File: config.mk
export PLATFORM = ihp-sg13g2
export DESIGN_NAME = rnn_sequencer
export DESIGN_NICKNAME = d
export VERILOG_FILES = /design/src/rtl/rnn_sequencer.sv
export SDC_FILE = /design/constraint.sdc
export NUM_CORES = 1
export LEC_CHECK = 0
export BUFFER_PORTS_ARGS = -buffer_cell sg13g2_buf_2
export CORE_UTILIZATION = 51
export DETAILED_ROUTE_END_ITERATION = 10
export PLACE_DENSITY = 0.84
export SETUP_SLACK_MARGIN = 0.3
export SLEW_MARGIN = 25
export SYNTH_ARGS = -nofsm -noshare
export SYNTH_HDL_FRONTEND = slang
export SYNTH_SLANG_ARGS = --single-unit
File: constraint.sdc
create_clock -name clk -period 1.6 [get_ports clk]
set_input_delay 0.16 -clock clk [delete_from_list [all_inputs] [get_ports clk]]
set_output_delay 0.16 -clock clk [all_outputs]
set_load 0.01 [all_outputs]
File: src/rtl/rnn_sequencer.sv
// Frame-level controller for the denoise RNN datapath.
// Sequences dense1 -> gru1 -> (dense2 || gru2) -> gru3 -> dense3 with one-cycle
// start pulses, recurrent-state write strobes, per-phase timeout and a frame counter.
module rnn_sequencer #(
  parameter int unsigned TIMEOUT = 4095,
  parameter int unsigned TO_W    = 12,
  parameter int unsigned FRAME_W = 16
) (
  input  logic               clk,
  input  logic               rst_n,
  input  logic               start,
  input  logic               clear_state,
  input  logic               valid_dense1,
  input  logic               valid_gru1,
  input  logic               valid_dense2,
  input  logic               valid_gru2,
  input  logic               valid_gru3,
  input  logic               valid_dense3,
  output logic               start_dense1,
  output logic               start_gru1,
  output logic               start_dense2,
  output logic               start_gru2,
  output logic               start_gru3,
  output logic               start_dense3,
  output logic               state_clr,
  output logic               vad_state_we,
  output logic               noise_state_we,
  output logic               denoise_state_we,
  output logic               vad_we,
  output logic               busy,
  output logic               done,
  output logic               err,
  output logic [2:0]         err_unit,
  output logic [FRAME_W-1:0] frame_cnt
);

  localparam logic [2:0] UNIT_D1 = 3'd1;
  localparam logic [2:0] UNIT_G1 = 3'd2;
  localparam logic [2:0] UNIT_D2 = 3'd3;
  localparam logic [2:0] UNIT_G2 = 3'd4;
  localparam logic [2:0] UNIT_G3 = 3'd5;
  localparam logic [2:0] UNIT_D3 = 3'd6;

  typedef enum logic [3:0] {
    S_IDLE, S_CLR, S_D1, S_G1, S_WB1, S_PAR, S_WB2, S_G3, S_WB3, S_D3, S_FIN
  } state_e;

  state_e            state_q, state_d;
  logic [TO_W-1:0]   cnt_q, cnt_d;
  logic              d2_q, d2_d;
  logic              g2_q, g2_d;
  logic              timeout_c;

  logic              start_dense1_d, start_gru1_d, start_dense2_d;
  logic              start_gru2_d, start_gru3_d, start_dense3_d;
  logic              state_clr_d, vad_state_we_d, noise_state_we_d;
  logic              denoise_state_we_d, vad_we_d, busy_d, done_d, err_d;
  logic [2:0]        err_unit_d;
  logic [FRAME_W-1:0] frame_cnt_d;

  // State, phase counter, PAR flags and all registered outputs.
  always_ff @(posedge clk or negedge rst_n) begin
    if (!rst_n) begin
      state_q          <= S_IDLE;
      cnt_q            <= '0;
      d2_q             <= 1'b0;
      g2_q             <= 1'b0;
      start_dense1     <= 1'b0;
      start_gru1       <= 1'b0;
      start_dense2     <= 1'b0;
      start_gru2       <= 1'b0;
      start_gru3       <= 1'b0;
      start_dense3     <= 1'b0;
      state_clr        <= 1'b0;
      vad_state_we     <= 1'b0;
      noise_state_we   <= 1'b0;
      denoise_state_we <= 1'b0;
      vad_we           <= 1'b0;
      busy             <= 1'b0;
      done             <= 1'b0;
      err              <= 1'b0;
      err_unit         <= '0;
      frame_cnt        <= '0;
    end else begin
      state_q          <= state_d;
      cnt_q            <= cnt_d;
      d2_q             <= d2_d;
      g2_q             <= g2_d;
      start_dense1     <= start_dense1_d;
      start_gru1       <= start_gru1_d;
      start_dense2     <= start_dense2_d;
      start_gru2       <= start_gru2_d;
      start_gru3       <= start_gru3_d;
      start_dense3     <= start_dense3_d;
      state_clr        <= state_clr_d;
      vad_state_we     <= vad_state_we_d;
      noise_state_we   <= noise_state_we_d;
      denoise_state_we <= denoise_state_we_d;
      vad_we           <= vad_we_d;
      busy             <= busy_d;
      done             <= done_d;
      err              <= err_d;
      err_unit         <= err_unit_d;
      frame_cnt        <= frame_cnt_d;
    end
  end

  // Phase has waited TIMEOUT cycles once this edge is taken without a valid.
  assign timeout_c = (TIMEOUT != 0) && (cnt_q == TO_W'(TIMEOUT - 1));

  // Next state plus next values of outputs; entry pulses derive from the transition.
  always_comb begin
    state_d            = state_q;
    cnt_d              = cnt_q + TO_W'(1);
    d2_d               = d2_q;
    g2_d               = g2_q;
    start_dense1_d     = 1'b0;
    start_gru1_d       = 1'b0;
    start_dense2_d     = 1'b0;
    start_gru2_d       = 1'b0;
    start_gru3_d       = 1'b0;
    start_dense3_d     = 1'b0;
    state_clr_d        = 1'b0;
    vad_state_we_d     = 1'b0;
    noise_state_we_d   = 1'b0;
    denoise_state_we_d = 1'b0;
    vad_we_d           = 1'b0;
    done_d             = 1'b0;
    err_d              = 1'b0;
    err_unit_d         = err_unit;
    frame_cnt_d        = frame_cnt;

    case (state_q)
      S_IDLE: begin
        if (start) begin
          state_d    = clear_state ? S_CLR : S_D1;
          err_unit_d = '0;
        end
      end
      S_CLR: state_d = S_D1;
      S_D1: begin
        if (valid_dense1) begin
          state_d = S_G1;
        end else if (timeout_c) begin
          state_d    = S_IDLE;
          err_d      = 1'b1;
          err_unit_d = UNIT_D1;
        end
      end
      S_G1: begin
        if (valid_gru1) begin
          state_d = S_WB1;
        end else if (timeout_c) begin
          state_d    = S_IDLE;
          err_d      = 1'b1;
          err_unit_d = UNIT_G1;
        end
      end
      S_WB1: state_d = S_PAR;
      S_PAR: begin
        d2_d     = d2_q | valid_dense2;
        g2_d     = g2_q | valid_gru2;
        vad_we_d = valid_dense2 & ~d2_q;
        if (d2_d && g2_d) begin
          state_d = S_WB2;
        end else if (timeout_c) begin
          state_d    = S_IDLE;
          err_d      = 1'b1;
          err_unit_d = d2_d ? UNIT_G2 : UNIT_D2;
        end
      end
      S_WB2: state_d = S_G3;
      S_G3: begin
        if (valid_gru3) begin
          state_d = S_WB3;
        end else if (timeout_c) begin
          state_d    = S_IDLE;
          err_d      = 1'b1;
          err_unit_d = UNIT_G3;
        end
      end
      S_WB3: state_d = S_D3;
      S_D3: begin
        if (valid_dense3) begin
          state_d = S_FIN;
        end else if (timeout_c) begin
          state_d    = S_IDLE;
          err_d      = 1'b1;
          err_unit_d = UNIT_D3;
        end
      end
      S_FIN:   state_d = S_IDLE;
      default: state_d = S_IDLE;
    endcase

    if (state_d != state_q) begin
      case (state_d)
        S_CLR: state_clr_d = 1'b1;
        S_D1: begin
          start_dense1_d = 1'b1;
          cnt_d          = '0;
        end
        S_G1: begin
          start_gru1_d = 1'b1;
          cnt_d        = '0;
        end
        S_WB1: vad_state_we_d = 1'b1;
        S_PAR: begin
          start_dense2_d = 1'b1;
          start_gru2_d   = 1'b1;
          cnt_d          = '0;
          d2_d           = 1'b0;
          g2_d           = 1'b0;
        end
        S_WB2: noise_state_we_d = 1'b1;
        S_G3: begin
          start_gru3_d = 1'b1;
          cnt_d        = '0;
        end
        S_WB3: denoise_state_we_d = 1'b1;
        S_D3: begin
          start_dense3_d = 1'b1;
          cnt_d          = '0;
        end
        S_FIN: begin
          done_d      = 1'b1;
          frame_cnt_d = frame_cnt + FRAME_W'(1);
        end
        default: ;
      endcase
    end

    busy_d = (state_d != S_IDLE) && (state_d != S_FIN);
  end

endmodule
File: ihp-sg13g2_excerpts/config.mk
# Excerpt of ihp-sg13g2/config.mk
# A value set with ?= is a default, which the design's own settings replace.
export DONT_USE_CELLS += \
sg13g2_lgcp_1 \
sg13g2_sighold \
sg13g2_slgcp_1 \
sg13g2_dfrbp_2
export MIN_ROUTING_LAYER    ?= Metal2
export MAX_ROUTING_LAYER    ?= Metal5
File: ihp-sg13g2_excerpts/tech.lef
# Excerpt of ihp-sg13g2/lef/sg13g2_tech.lef
LAYER Metal2
  TYPE ROUTING ;
  DIRECTION VERTICAL ;
  PITCH 0.48 ;
  WIDTH 0.20 ;
END Metal2
LAYER Metal3
  TYPE ROUTING ;
  DIRECTION HORIZONTAL ;
  PITCH 0.42 ;
  WIDTH 0.20 ;
END Metal3
LAYER Metal4
  TYPE ROUTING ;
  DIRECTION VERTICAL ;
  PITCH 0.48 ;
  WIDTH 0.20 ;
END Metal4
LAYER Metal5
  TYPE ROUTING ;
  DIRECTION HORIZONTAL ;
  PITCH 0.42 ;
  WIDTH 0.20 ;
END Metal5
# Excerpt of ihp-sg13g2/lef/sg13g2_stdcell.lef
SITE CoreSite
  CLASS CORE ;
  SIZE 0.48 BY 3.78 ;
END CoreSite
File: ihp-sg13g2_excerpts/setRC.tcl
# Excerpt of ihp-sg13g2/setRC.tcl
# Resistance in kohm and capacitance in pF, per um of wire. Final timing uses extracted values instead.
set_layer_rc -layer Metal2 -resistance 2.53519E-03 -capacitance 1.69121E-04
set_layer_rc -layer Metal3 -resistance 1.54329E-03 -capacitance 1.82832E-04
set_layer_rc -layer Metal4 -resistance 6.31424E-04 -capacitance 1.66454E-04
set_layer_rc -layer Metal5 -resistance 6.84051E-04 -capacitance 8.57431E-05
set_wire_rc -signal -resistance 2.07259E-03 -capacitance 1.73072E-04
set_wire_rc -clock -resistance 2.48603E-03 -capacitance 1.44812E-04
File: ihp-sg13g2_excerpts/cells.lib
/* Parts of the Liberty data used for synthesis and timing (excerpt, values as in the source). It
   holds, for a selection of cell families, the type with the most total area after synthesis (run
   1). Some cells of the worst setup path after layout (run 1) are included. Delay tables are given
   for some arcs of that path. Other cells, attributes and tables are omitted. */
/* ihp-sg13g2/lib/sg13g2_stdcell_typ_1p20V_25C.lib */
library (sg13g2_stdcell_typ_1p20V_25C) {
  delay_model : table_lookup;
  capacitive_load_unit (1,pf);
  leakage_power_unit : "1pW";
  time_unit : "1ns";
  voltage_unit : "1V";
  nom_temperature : 25;
  nom_voltage : 1.2;
  operating_conditions (sg13g2_stdcell_typ_1p20V_25C) {
    process : 1;
    temperature : 25;
    voltage : 1.2;
  }
  lu_table_template (TIMING_DELAY_7x7ds1) {
    variable_1 : input_net_transition;
    variable_2 : total_output_net_capacitance;
  }
  cell (sg13g2_buf_4) {
    area : 14.5152;
    pin (X) {
      direction : "output";
      function : "A";
      max_capacitance : 1.2;
      timing () {
        related_pin : "A";
        timing_sense : positive_unate;
        timing_type : combinational;
        cell_fall (TIMING_DELAY_7x7ds1) {
          index_1 ("0.0186, 0.0966, 0.174, 0.3294, 0.6408, 1.263, 2.5074");
          index_2 ("0.001, 0.0936, 0.156, 0.2592, 0.432, 0.72, 1.2");
          values ( \
            "0.0624446, 0.126646, 0.162059, 0.219971, 0.3164, 0.47678, 0.744084", \
            "0.0998451, 0.165055, 0.200625, 0.258456, 0.354944, 0.515315, 0.782426", \
            "0.124525, 0.191821, 0.227359, 0.285247, 0.381483, 0.541902, 0.809068", \
            "0.159644, 0.231784, 0.267445, 0.325087, 0.421314, 0.581694, 0.848629", \
            "0.206049, 0.287523, 0.324136, 0.381138, 0.476863, 0.636349, 0.903047", \
            "0.260422, 0.356317, 0.393672, 0.451581, 0.546171, 0.704788, 0.970741", \
            "0.316414, 0.433542, 0.476436, 0.536923, 0.632485, 0.792146, 1.05667" \
          );
        }
      }
    }
    pin (A) {
      direction : "input";
      capacitance : 0.00370215;
      rise_capacitance : 0.0038592;
      fall_capacitance : 0.00354511;
    }
  }
  cell (sg13g2_dfrbpq_1) {
    area : 48.9888;
    cell_leakage_power : 510.516;
    pin (Q) {
      direction : "output";
      function : "IQ";
      max_capacitance : 0.3;
    }
    pin (CLK) {
      direction : "input";
      capacitance : 0.00276968;
      rise_capacitance : 0.00296935;
      fall_capacitance : 0.00253673;
    }
    pin (D) {
      direction : "input";
      capacitance : 0.00141962;
      rise_capacitance : 0.00140953;
      fall_capacitance : 0.00142972;
    }
    pin (RESET_B) {
      direction : "input";
      capacitance : 0.00508666;
      rise_capacitance : 0.00509659;
      fall_capacitance : 0.00507838;
    }
    ff (IQ,IQN) {
      clear : "RESET_B'";
      clocked_on : "CLK";
      next_state : "D";
    }
  }
  cell (sg13g2_dfrbpq_2) {
    area : 50.8032;
    pin (Q) {
      direction : "output";
      function : "IQ";
      max_capacitance : 0.6;
      timing () {
        related_pin : "CLK";
        timing_sense : non_unate;
        timing_type : rising_edge;
        cell_rise (TIMING_DELAY_7x7ds1) {
          index_1 ("0.0186, 0.0966, 0.174, 0.3294, 0.6408, 1.263, 2.5074");
          index_2 ("0.001, 0.0468, 0.078, 0.1296, 0.216, 0.36, 0.6");
          values ( \
            "0.167479, 0.239245, 0.282804, 0.354412, 0.474129, 0.673521, 1.006", \
            "0.205028, 0.276785, 0.320311, 0.392013, 0.511729, 0.711206, 1.04357", \
            "0.230715, 0.302456, 0.345941, 0.417511, 0.537241, 0.736556, 1.0695", \
            "0.269105, 0.340814, 0.384362, 0.455974, 0.575667, 0.774967, 1.10725", \
            "0.3243, 0.396061, 0.439583, 0.511148, 0.630938, 0.830225, 1.16242", \
            "0.400433, 0.47233, 0.515871, 0.587529, 0.707205, 0.906748, 1.23883", \
            "0.502744, 0.575123, 0.618683, 0.690349, 0.810033, 1.00941, 1.34157" \
          );
        }
      }
    }
    pin (CLK) {
      direction : "input";
      capacitance : 0.00277906;
      rise_capacitance : 0.00297907;
      fall_capacitance : 0.00254571;
    }
    pin (D) {
      direction : "input";
      capacitance : 0.00142328;
      rise_capacitance : 0.00141333;
      fall_capacitance : 0.00143324;
    }
    pin (RESET_B) {
      direction : "input";
      capacitance : 0.00513072;
      rise_capacitance : 0.00514108;
      fall_capacitance : 0.00512209;
    }
    ff (IQ,IQN) {
      clear : "RESET_B'";
      clocked_on : "CLK";
      next_state : "D";
    }
  }
  cell (sg13g2_nor2_1) {
    area : 7.2576;
    cell_leakage_power : 82.9235;
    pin (Y) {
      direction : "output";
      function : "!(A+B)";
      max_capacitance : 0.3;
    }
    pin (A) {
      direction : "input";
      capacitance : 0.00304068;
      rise_capacitance : 0.00301218;
      fall_capacitance : 0.00306918;
    }
    pin (B) {
      direction : "input";
      capacitance : 0.00291906;
      rise_capacitance : 0.00299277;
      fall_capacitance : 0.00284534;
    }
  }
  cell (sg13g2_o21ai_1) {
    area : 9.072;
    pin (Y) {
      direction : "output";
      function : "!((A1+A2)*B1)";
      max_capacitance : 0.3;
      timing () {
        related_pin : "A2";
        timing_sense : negative_unate;
        timing_type : combinational;
        cell_rise (TIMING_DELAY_7x7ds1) {
          index_1 ("0.0186, 0.0966, 0.174, 0.3294, 0.6408, 1.263, 2.5074");
          index_2 ("0.001, 0.0234, 0.039, 0.0648, 0.108, 0.18, 0.3");
          values ( \
            "0.0584838, 0.216364, 0.323736, 0.501108, 0.797254, 1.29094, 2.11355", \
            "0.0878974, 0.251992, 0.359716, 0.537206, 0.834034, 1.32767, 2.1505", \
            "0.108542, 0.286795, 0.394957, 0.572486, 0.869307, 1.3633, 2.186", \
            "0.138326, 0.351492, 0.466028, 0.646014, 0.942668, 1.43697, 2.25916", \
            "0.182284, 0.454787, 0.590403, 0.787454, 1.09313, 1.58775, 2.4096", \
            "0.246029, 0.602823, 0.773941, 1.01491, 1.36082, 1.8818, 2.7062", \
            "0.341258, 0.812032, 1.03885, 1.34698, 1.78162, 2.39048, 3.28783" \
          );
        }
      }
    }
    pin (A1) {
      direction : "input";
      capacitance : 0.00337155;
      rise_capacitance : 0.00346418;
      fall_capacitance : 0.00327892;
    }
    pin (A2) {
      direction : "input";
      capacitance : 0.0033406;
      rise_capacitance : 0.00352754;
      fall_capacitance : 0.00315366;
    }
    pin (B1) {
      direction : "input";
      capacitance : 0.00320963;
      rise_capacitance : 0.00329962;
      fall_capacitance : 0.00311964;
    }
  }
  cell (sg13g2_xnor2_1) {
    area : 14.5152;
    cell_leakage_power : 194.767;
    pin (Y) {
      direction : "output";
      function : "!(A^B)";
      max_capacitance : 0.3;
    }
    pin (A) {
      direction : "input";
      capacitance : 0.00562179;
      rise_capacitance : 0.00565498;
      fall_capacitance : 0.0055886;
    }
    pin (B) {
      direction : "input";
      capacitance : 0.00508831;
      rise_capacitance : 0.00510961;
      fall_capacitance : 0.00506701;
    }
  }
}
# [Cells and area after synthesis (run 1), for the excerpt's cell types]
[synth_cell_usage] lib_cell="dfrbpq_1" n=50 area_um2=2449.4
[synth_cell_usage] lib_cell="xnor2_1" n=18 area_um2=261.3
[synth_cell_usage] lib_cell="nor2_1" n=30 area_um2=217.7
[synth_cell_usage] lib_cell="o21ai_1" n=11 area_um2=99.8
[synth_cell_usage] lib_cell="types not in the excerpt (25)" n=145 area_um2=1460.5
[synth_cell_usage] lib_cell="total" n=254 area_um2=4488.7

# [Worst setup path after layout (run 1), arc by arc]
# With extracted wires. A load is pins plus wire; the timer also models wire resistance, so a delay can differ from the table's value at that load.
[layout_launch] path_kind="register to register" launch_clk_at_ns=0.2350
[layout_path_arcs] lib_cell="dfrbpq_2" pins="CLK->Q" edges="rise->rise" input_wire_delay_ns=0.0000 input_transition_ns=0.0494 fanout=3 load_pF=0.0132 cell_delay_ns=0.2014
[layout_path_arcs] lib_cell="nand4_1" pins="C->Y" edges="rise->fall" input_wire_delay_ns=0.0001 input_transition_ns=0.0403 fanout=1 load_pF=0.0048 cell_delay_ns=0.1166
[layout_path_arcs] lib_cell="buf_2" pins="A->X" edges="fall->fall" input_wire_delay_ns=0.0000 input_transition_ns=0.0918 fanout=3 load_pF=0.0164 cell_delay_ns=0.1160
[layout_path_arcs] lib_cell="or4_1" pins="B->X" edges="fall->fall" input_wire_delay_ns=0.0002 input_transition_ns=0.0387 fanout=3 load_pF=0.0147 cell_delay_ns=0.2411
[layout_path_arcs] lib_cell="o21ai_1" pins="A2->Y" edges="fall->rise" input_wire_delay_ns=0.0002 input_transition_ns=0.0798 fanout=2 load_pF=0.0090 cell_delay_ns=0.1394
[layout_path_arcs] lib_cell="buf_1" pins="A->X" edges="rise->rise" input_wire_delay_ns=0.0001 input_transition_ns=0.1253 fanout=1 load_pF=0.0035 cell_delay_ns=0.0980
[layout_path_arcs] lib_cell="and2_1" pins="A->X" edges="rise->rise" input_wire_delay_ns=0.0000 input_transition_ns=0.0282 fanout=1 load_pF=0.0058 cell_delay_ns=0.0851
[layout_path_arcs] lib_cell="mux2_1" pins="A1->X" edges="rise->rise" input_wire_delay_ns=0.0001 input_transition_ns=0.0374 fanout=1 load_pF=0.0048 cell_delay_ns=0.0945
[layout_path_arcs] lib_cell="a22oi_1" pins="B1->Y" edges="rise->fall" input_wire_delay_ns=0.0001 input_transition_ns=0.0382 fanout=2 load_pF=0.0083 cell_delay_ns=0.0771
[layout_path_arcs] lib_cell="buf_4" pins="A->X" edges="fall->fall" input_wire_delay_ns=0.0001 input_transition_ns=0.0861 fanout=8 load_pF=0.0400 cell_delay_ns=0.1217
[layout_path_arcs] lib_cell="nor2_1" pins="A->Y" edges="fall->rise" input_wire_delay_ns=0.0010 input_transition_ns=0.0453 fanout=1 load_pF=0.0051 cell_delay_ns=0.0746
[layout_path_end] t_arrival_ns=1.6024 t_required_ns=1.7123 setup_slack_ns=0.1099

==> results.yml, run 1 <==
floorplan:
  initial_utilization_pct: 53.1
  io_pins: 43
  chipWidth_um: 129
  core_area_um2: 8450
  die_h_um: 129
  tapCellCount: 0
  dieArea_um2: 16600
  num_rows: 24
drt:
  wl_metal4_um: 534
  vias: 2153
  first_pass_iters: 4
  metal3RoutedLength_mm: 3.63
  wl_metal2_mm: 4.48
  drcViolationCount: 0
  first_iter_violations: 162
  wl_mm: 8.64
  via_per_inst: 5.93
  antenna_left: 0
  post_drt_wl_per_cell_um: 23.8
cells_and_area:
  final_nets: 368
  diodes: 0
  syn_to_final_growth_pct: 24.1
  drive_above_1_share_pct: 27.0
  final_util_pct: 65.9
placement:
  gp_congestion: 0.479
  post-dp-hpwl_mm: 6.10
  port_buffers: 42
setup_path:
  cp-end-kind: "register"
  crit_arrival_ps: 1600
  cp.required_ps: 1710
  slowest_stage: "or4_1"
  startpoint: "cnt_q[8]"
  cp-start-kind: "register"
  crit_path_max_fanout: 8
  path_cells: "nand4_1, buf_2, or4_1, o21ai_1, buf_1, and2_1, mux2_1, a22oi_1, buf_4, nor2_1"
  timing.rr.start: "cnt_q[8]"
  max_stage_delay_ps: 240
  worstSetupPathType: "reg -> reg"
yosys:
  synth_area_leader_cell: "dfrbpq_1"
  synth_nets: 264
  netlist-cell-type-count: 29
  avgSynthCellArea_um2: 17.7
  synth_top_area_share_pct: 54.6
  synth_seq_cells: 50
  yosysWarnings: 1
  synth_area_um2: 4490
  yosysMostFrequentCell: "dfrbpq_1"
  synth_common_cells: "50 x dfrbpq_1, 30 x nor2_1, 18 x a21oi_1, 18 x xnor2_1, 14 x nand2_1"
  yosysSeqAreaShare_pct: 54.6
  synth_top_cells_by_area: "dfrbpq_1 55%, xnor2_1 5.8%, nor2_1 4.9%"
  synth_top_flop_cell: "dfrbpq_1"
  synth_cells: 254
min_path:
  min-delay-start: "valid_dense2"
  hold_class: "in -> reg"
power_and_ir_drop:
  pwr_density_cell_nw_per_um2: 701
  peakVddDrop_uv: 8590
  finalPower_uw: 3910
  p_leak_uw: 0.214
global_route:
  antenna_found_initial: 0
  grt_max_degree: 9
  grt_use_total_pct: 7.48
  grt_pass1_vias: 2198
  overflow: 0
  grt_pass1_wl_mm: 13.8
timing:
  fin_crit_ps: 1490
  tns_ps: 0
  max_slew_margin_pct: 91.3
  fin_crit_sh_pct: 93.1
  setup_viol: 0
  fin_skew_ps: 11.1
  tightest_slew_ps: 219
  grt_setup_unrepaired: "yes"
  whs_ps: 96.8
  drv_fanout: 0
  slew_viol_final: 0
  hold_viol_final: 0
  max_freq_ghz: 0.671
cts:
  cts_buffer_depth: 2
  clk_latency_ps: 240
  cts_tree: "built"
  cts_max_level: 3
  clk_pin_slew_ps: 50
  cts-root-buf: "buf_4"
  cts_inserted_buffers: 9
  cts_sinks: 50
job:
  maxCapViolCount: 0
outcome:
  status: "finished, final reports clean"
-- worst max-delay path: cells and delay by family, from the launching register on --
family | cells | cell delay, ps
compound gates | 2 | 220
buf+inv | 3 | 340
flops | 1 | 200
mux | 1 | 90
simple gates | 4 | 520
-- cell families after synthesis --
kind of cell / Yosys count / synth area share (%)
xor gates and xnor gates: 27 / 8.73
AOI/OAI and AO/OA: 35 / 7.52
DFF: 50 / 54.6
buffers and inverters: 20 / 3.27
and+or+nand+nor: 117 / 23.9
muxes: 5 / 2.02
-- stage by stage --
stage	area (µm²)	cells	worst slack [ps]
floorplan	4530	254	115
detailed placement	5020	316	45.7
global placement	5020	316	141
finish	5570	363	110
CTS	5440	355	189
global route	5570	363	0.00866
-- sequential cells by signal, summed over array words and instances (netlist names), 3 cells and up --
register,cells
err_unit,3
state_q,4
cnt_q,12
frame_cnt,16
-- area by class of cell --
cell class / count / area, µm²
Inverter: 11 / 65.3
Sequential cell: 50 / 2460
Timing Repair Buffer: 102 / 871
Clock inverter: 6 / 32.7
Multi-Input combinational cell: 184 / 2000
Clock buffer: 10 / 138
Fill cell: 407 / 2880
-- timing repair --
item                                    CTS  global route
gates resized for setup                  18            17
setup buffers                            23             8
pin swaps                                16            10
hold buffers                              0             0
endpoints found under the setup margin   24            28
-- worst paths after layout --
kind / to / slack, ps / cells past startpoint
max: cnt_q[6] / 110 / 10
min in group asynchronous: err_unit[0] / 150 / 1
min reg2reg: vad_we / 270 / 1
max in group asynchronous: frame_cnt[8] / 950 / 3
max reg2reg: cnt_q[6] / 110 / 10
min: vad_we / 100 / 3
-- metal layers --
metal / track usage (%) / up-vias / part of all wire (%)
Metal5: 0 / - / 0
Metal2: 20.3 / 942 / 52
Metal1: - / 1118 / -
Metal4: 0 / 0 / 6.2
Metal3: 10.8 / 93 / 42
-- cell usage in the layout, fill, tap and decap left out, drive strengths merged --
master | synthesis | final
a21o | 1 | 1
a21oi | 18 | 18
a221oi | 2 | 2
a22oi | 3 | 3
and2 | 12 | 12
and3 | 3 | 3
and4 | 4 | 4
buf | 9 | 112
dfrbpq | 50 | 50
inv | 11 | 17
mux2 | 5 | 5
nand2 | 14 | 14
nand2b | 8 | 8
nand3 | 13 | 13
nand3b | 3 | 3
nand4 | 7 | 7
nor2 | 30 | 30
nor2b | 7 | 7
nor3 | 7 | 7
nor4 | 4 | 4
o21ai | 11 | 11
or2 | 4 | 4
or4 | 1 | 1
xnor2 | 18 | 18
xor2 | 9 | 9
-- power breakdown --
part	internal (µW)	switching, µW
registers	2000	94.0
clock network	226	278
logic	559	751
total	2780	1120
(Power assumes the default switching activity.)
==> run 2, diff against run 1 <==
Settings changed: CORE_ASPECT_RATIO set to 0.5.
==> results.yml, run 2 (synthesis gave the netlist of run 1 again) <==
outcome:
  status: "finished, final reports clean"
min_path:
  hold_class: "in -> reg"
  hold_depth: 3
power_and_ir_drop:
  pwr-share-clk_pct: 12.7
  p_leak_uw: 0.224
  peakVddDrop_uv: 5260
  pwr_density_cell_nw_per_um2: 696
  pwr-share-comb_pct: 32.8
  finalPower_uw: 3870
  power_frac_seq_pct: 54.5
  p_int_uw: 2760
  power_switching_uw: 1110
  p_sw_share_pct: 28.7
global_route:
  grt_pass1_wl_mm: 14.4
  grt_pass1_vias: 2237
  grt_max_degree: 9
  grt_use_total_pct: 7.31
  overflow: 0
  antenna_found_initial: 0
cts:
  clk_pin_slew_ps: 50
  clk_latency_ps: 240
  cts_inserted_buffers: 9
  cts_tree: "built"
  cts_max_level: 3
  ctsHoldBuffers: 0
  cts_sinks: 50
  cts_buffer_depth: 2
  cts-root-buf: "buf_4"
timing:
  fin_skew_ps: 7.10
  grt_setup_unrepaired: "yes"
  setup_viol: 0
  max_slew_margin_pct: 91.1
  slew_viol_final: 0
  drv_fanout: 0
  tightest_slew_ps: 224
  fin_crit_ps: 1500
  tns_ps: 0
  fin_crit_sh_pct: 93.9
  max_freq_ghz: 0.666
  whs_ps: 98.8
  hold_viol_final: 0
cells_and_area:
  diodes: 0
  final_nets: 370
  final.fill_count: 376
  syn_to_final_growth_pct: 23.7
  reg_top3: "frame_cnt (16), cnt_q (12), state_q (4)"
  design_area_um2: 5550
  drive_above_1_share_pct: 25.8
  most-common-layout-cells: "52 x buf_2, 49 x buf_1, 43 x dfrbpq_1"
  largest_reg_flops: 16
  largest-register: "frame_cnt"
  layout_commonest_cell: "buf_2"
floorplan:
  initial_utilization_pct: 52.9
  core_area_um2: 8480
  chipWidth_um: 168
  num_rows: 17
  tapCellCount: 0
  dieArea_um2: 17000
  io_pins: 43
  die_h_um: 101
placement:
  placed_cell_area_um2: 5030
  post-dp-hpwl_mm: 6.39
  gp_congestion: 0.469
  port_buffers: 42
setup_path:
  crit_path_max_fanout: 7
  worstSetupPathType: "reg -> reg"
  cp-start-kind: "register"
  cp-end-kind: "register"
  cp.required_ps: 1720
  rr_worst_depth: 9
  crit_arrival_ps: 1620
  ff2ff_setup_slack_ps: 100
drt:
  first_pass_iters: 4
  vias: 2226
  wl_mm: 8.84
  wl_metal2_mm: 4.78
  post_drt_wl_per_cell_um: 24.3
  wl_metal4_um: 548
  metal3RoutedLength_mm: 3.52
  via_per_inst: 6.12
  drcViolationCount: 0
  dr.max_layer_used: "Metal4"
  first_iter_violations: 198
  antenna_left: 0
job:
  maxCapViolCount: 0
run 2: path summary, 6_finish.rpt:
kind / startpoint / to
max: cnt_q[9] / cnt_q[10]
min: valid_dense2 / vad_we
max reg2reg: cnt_q[9] / cnt_q[10]
min reg2reg: d2_q / vad_we
max in group asynchronous: rst_n / state_q[2]
min in group asynchronous: rst_n / frame_cnt[11]
run 2: final cells by class:
type	count	area (µm²)	area share, %
flip-flops and latches	50	2460	44.3
multi-input cells	184	1970	35.5
repair buffers	104	889	16.0
clock buffers	9	131	2.35
inverters	11	67.1	1.21
clock inverters	6	32.7	0.588
run 2: what timing repair did:
action | CTS | global route
setup buffers | 26 | 6
hold endpoints to repair | 0 | 0
resized for setup | 16 | 16
pin swaps | 10 | 14
endpoints found under the setup margin | 25 | 27
run 2: routing by layer:
layer,up-vias,track usage [%]
Metal5,-,0
Metal4,0,0.268
Metal3,104,10.5
Metal2,1002,19.7
Metal1,1120,-
run 2: critical path, cell delays in order (launching register included):
cell	delay, ps
dfrbpq_1	190
nand4_1	200
nor4_2	200
buf_2	130
a21o_1	120
and3_1	140
nand3_1	80
a22oi_1	130
buf_2	150
nor2_1	50
run 2: power groups by stage:
stage | Clock (µW) | Sequential, µW | Combinational [µW]
finish | 492 | 2110 | 1270
global route | 555 | 2120 | 1400
CTS | 510 | 2100 | 1150
detailed placement | 0 | 2120 | 1090
global placement | 0 | 2110 | 1080
floorplan | 0 | 2110 | 820
run 2: stage by stage:
stage | std cells | utilization, % | setup slack [ps]
2_1_floorplan | 254 | - | 115
3_3_place_gp | 317 | 59.3 | 87.7
3_5_place_dp | 317 | 59.3 | -60.2
4_1_cts | 358 | 64.0 | 123
5_1_grt | 364 | 65.5 | -25.2
6_report | 364 | 65.5 | 98.0
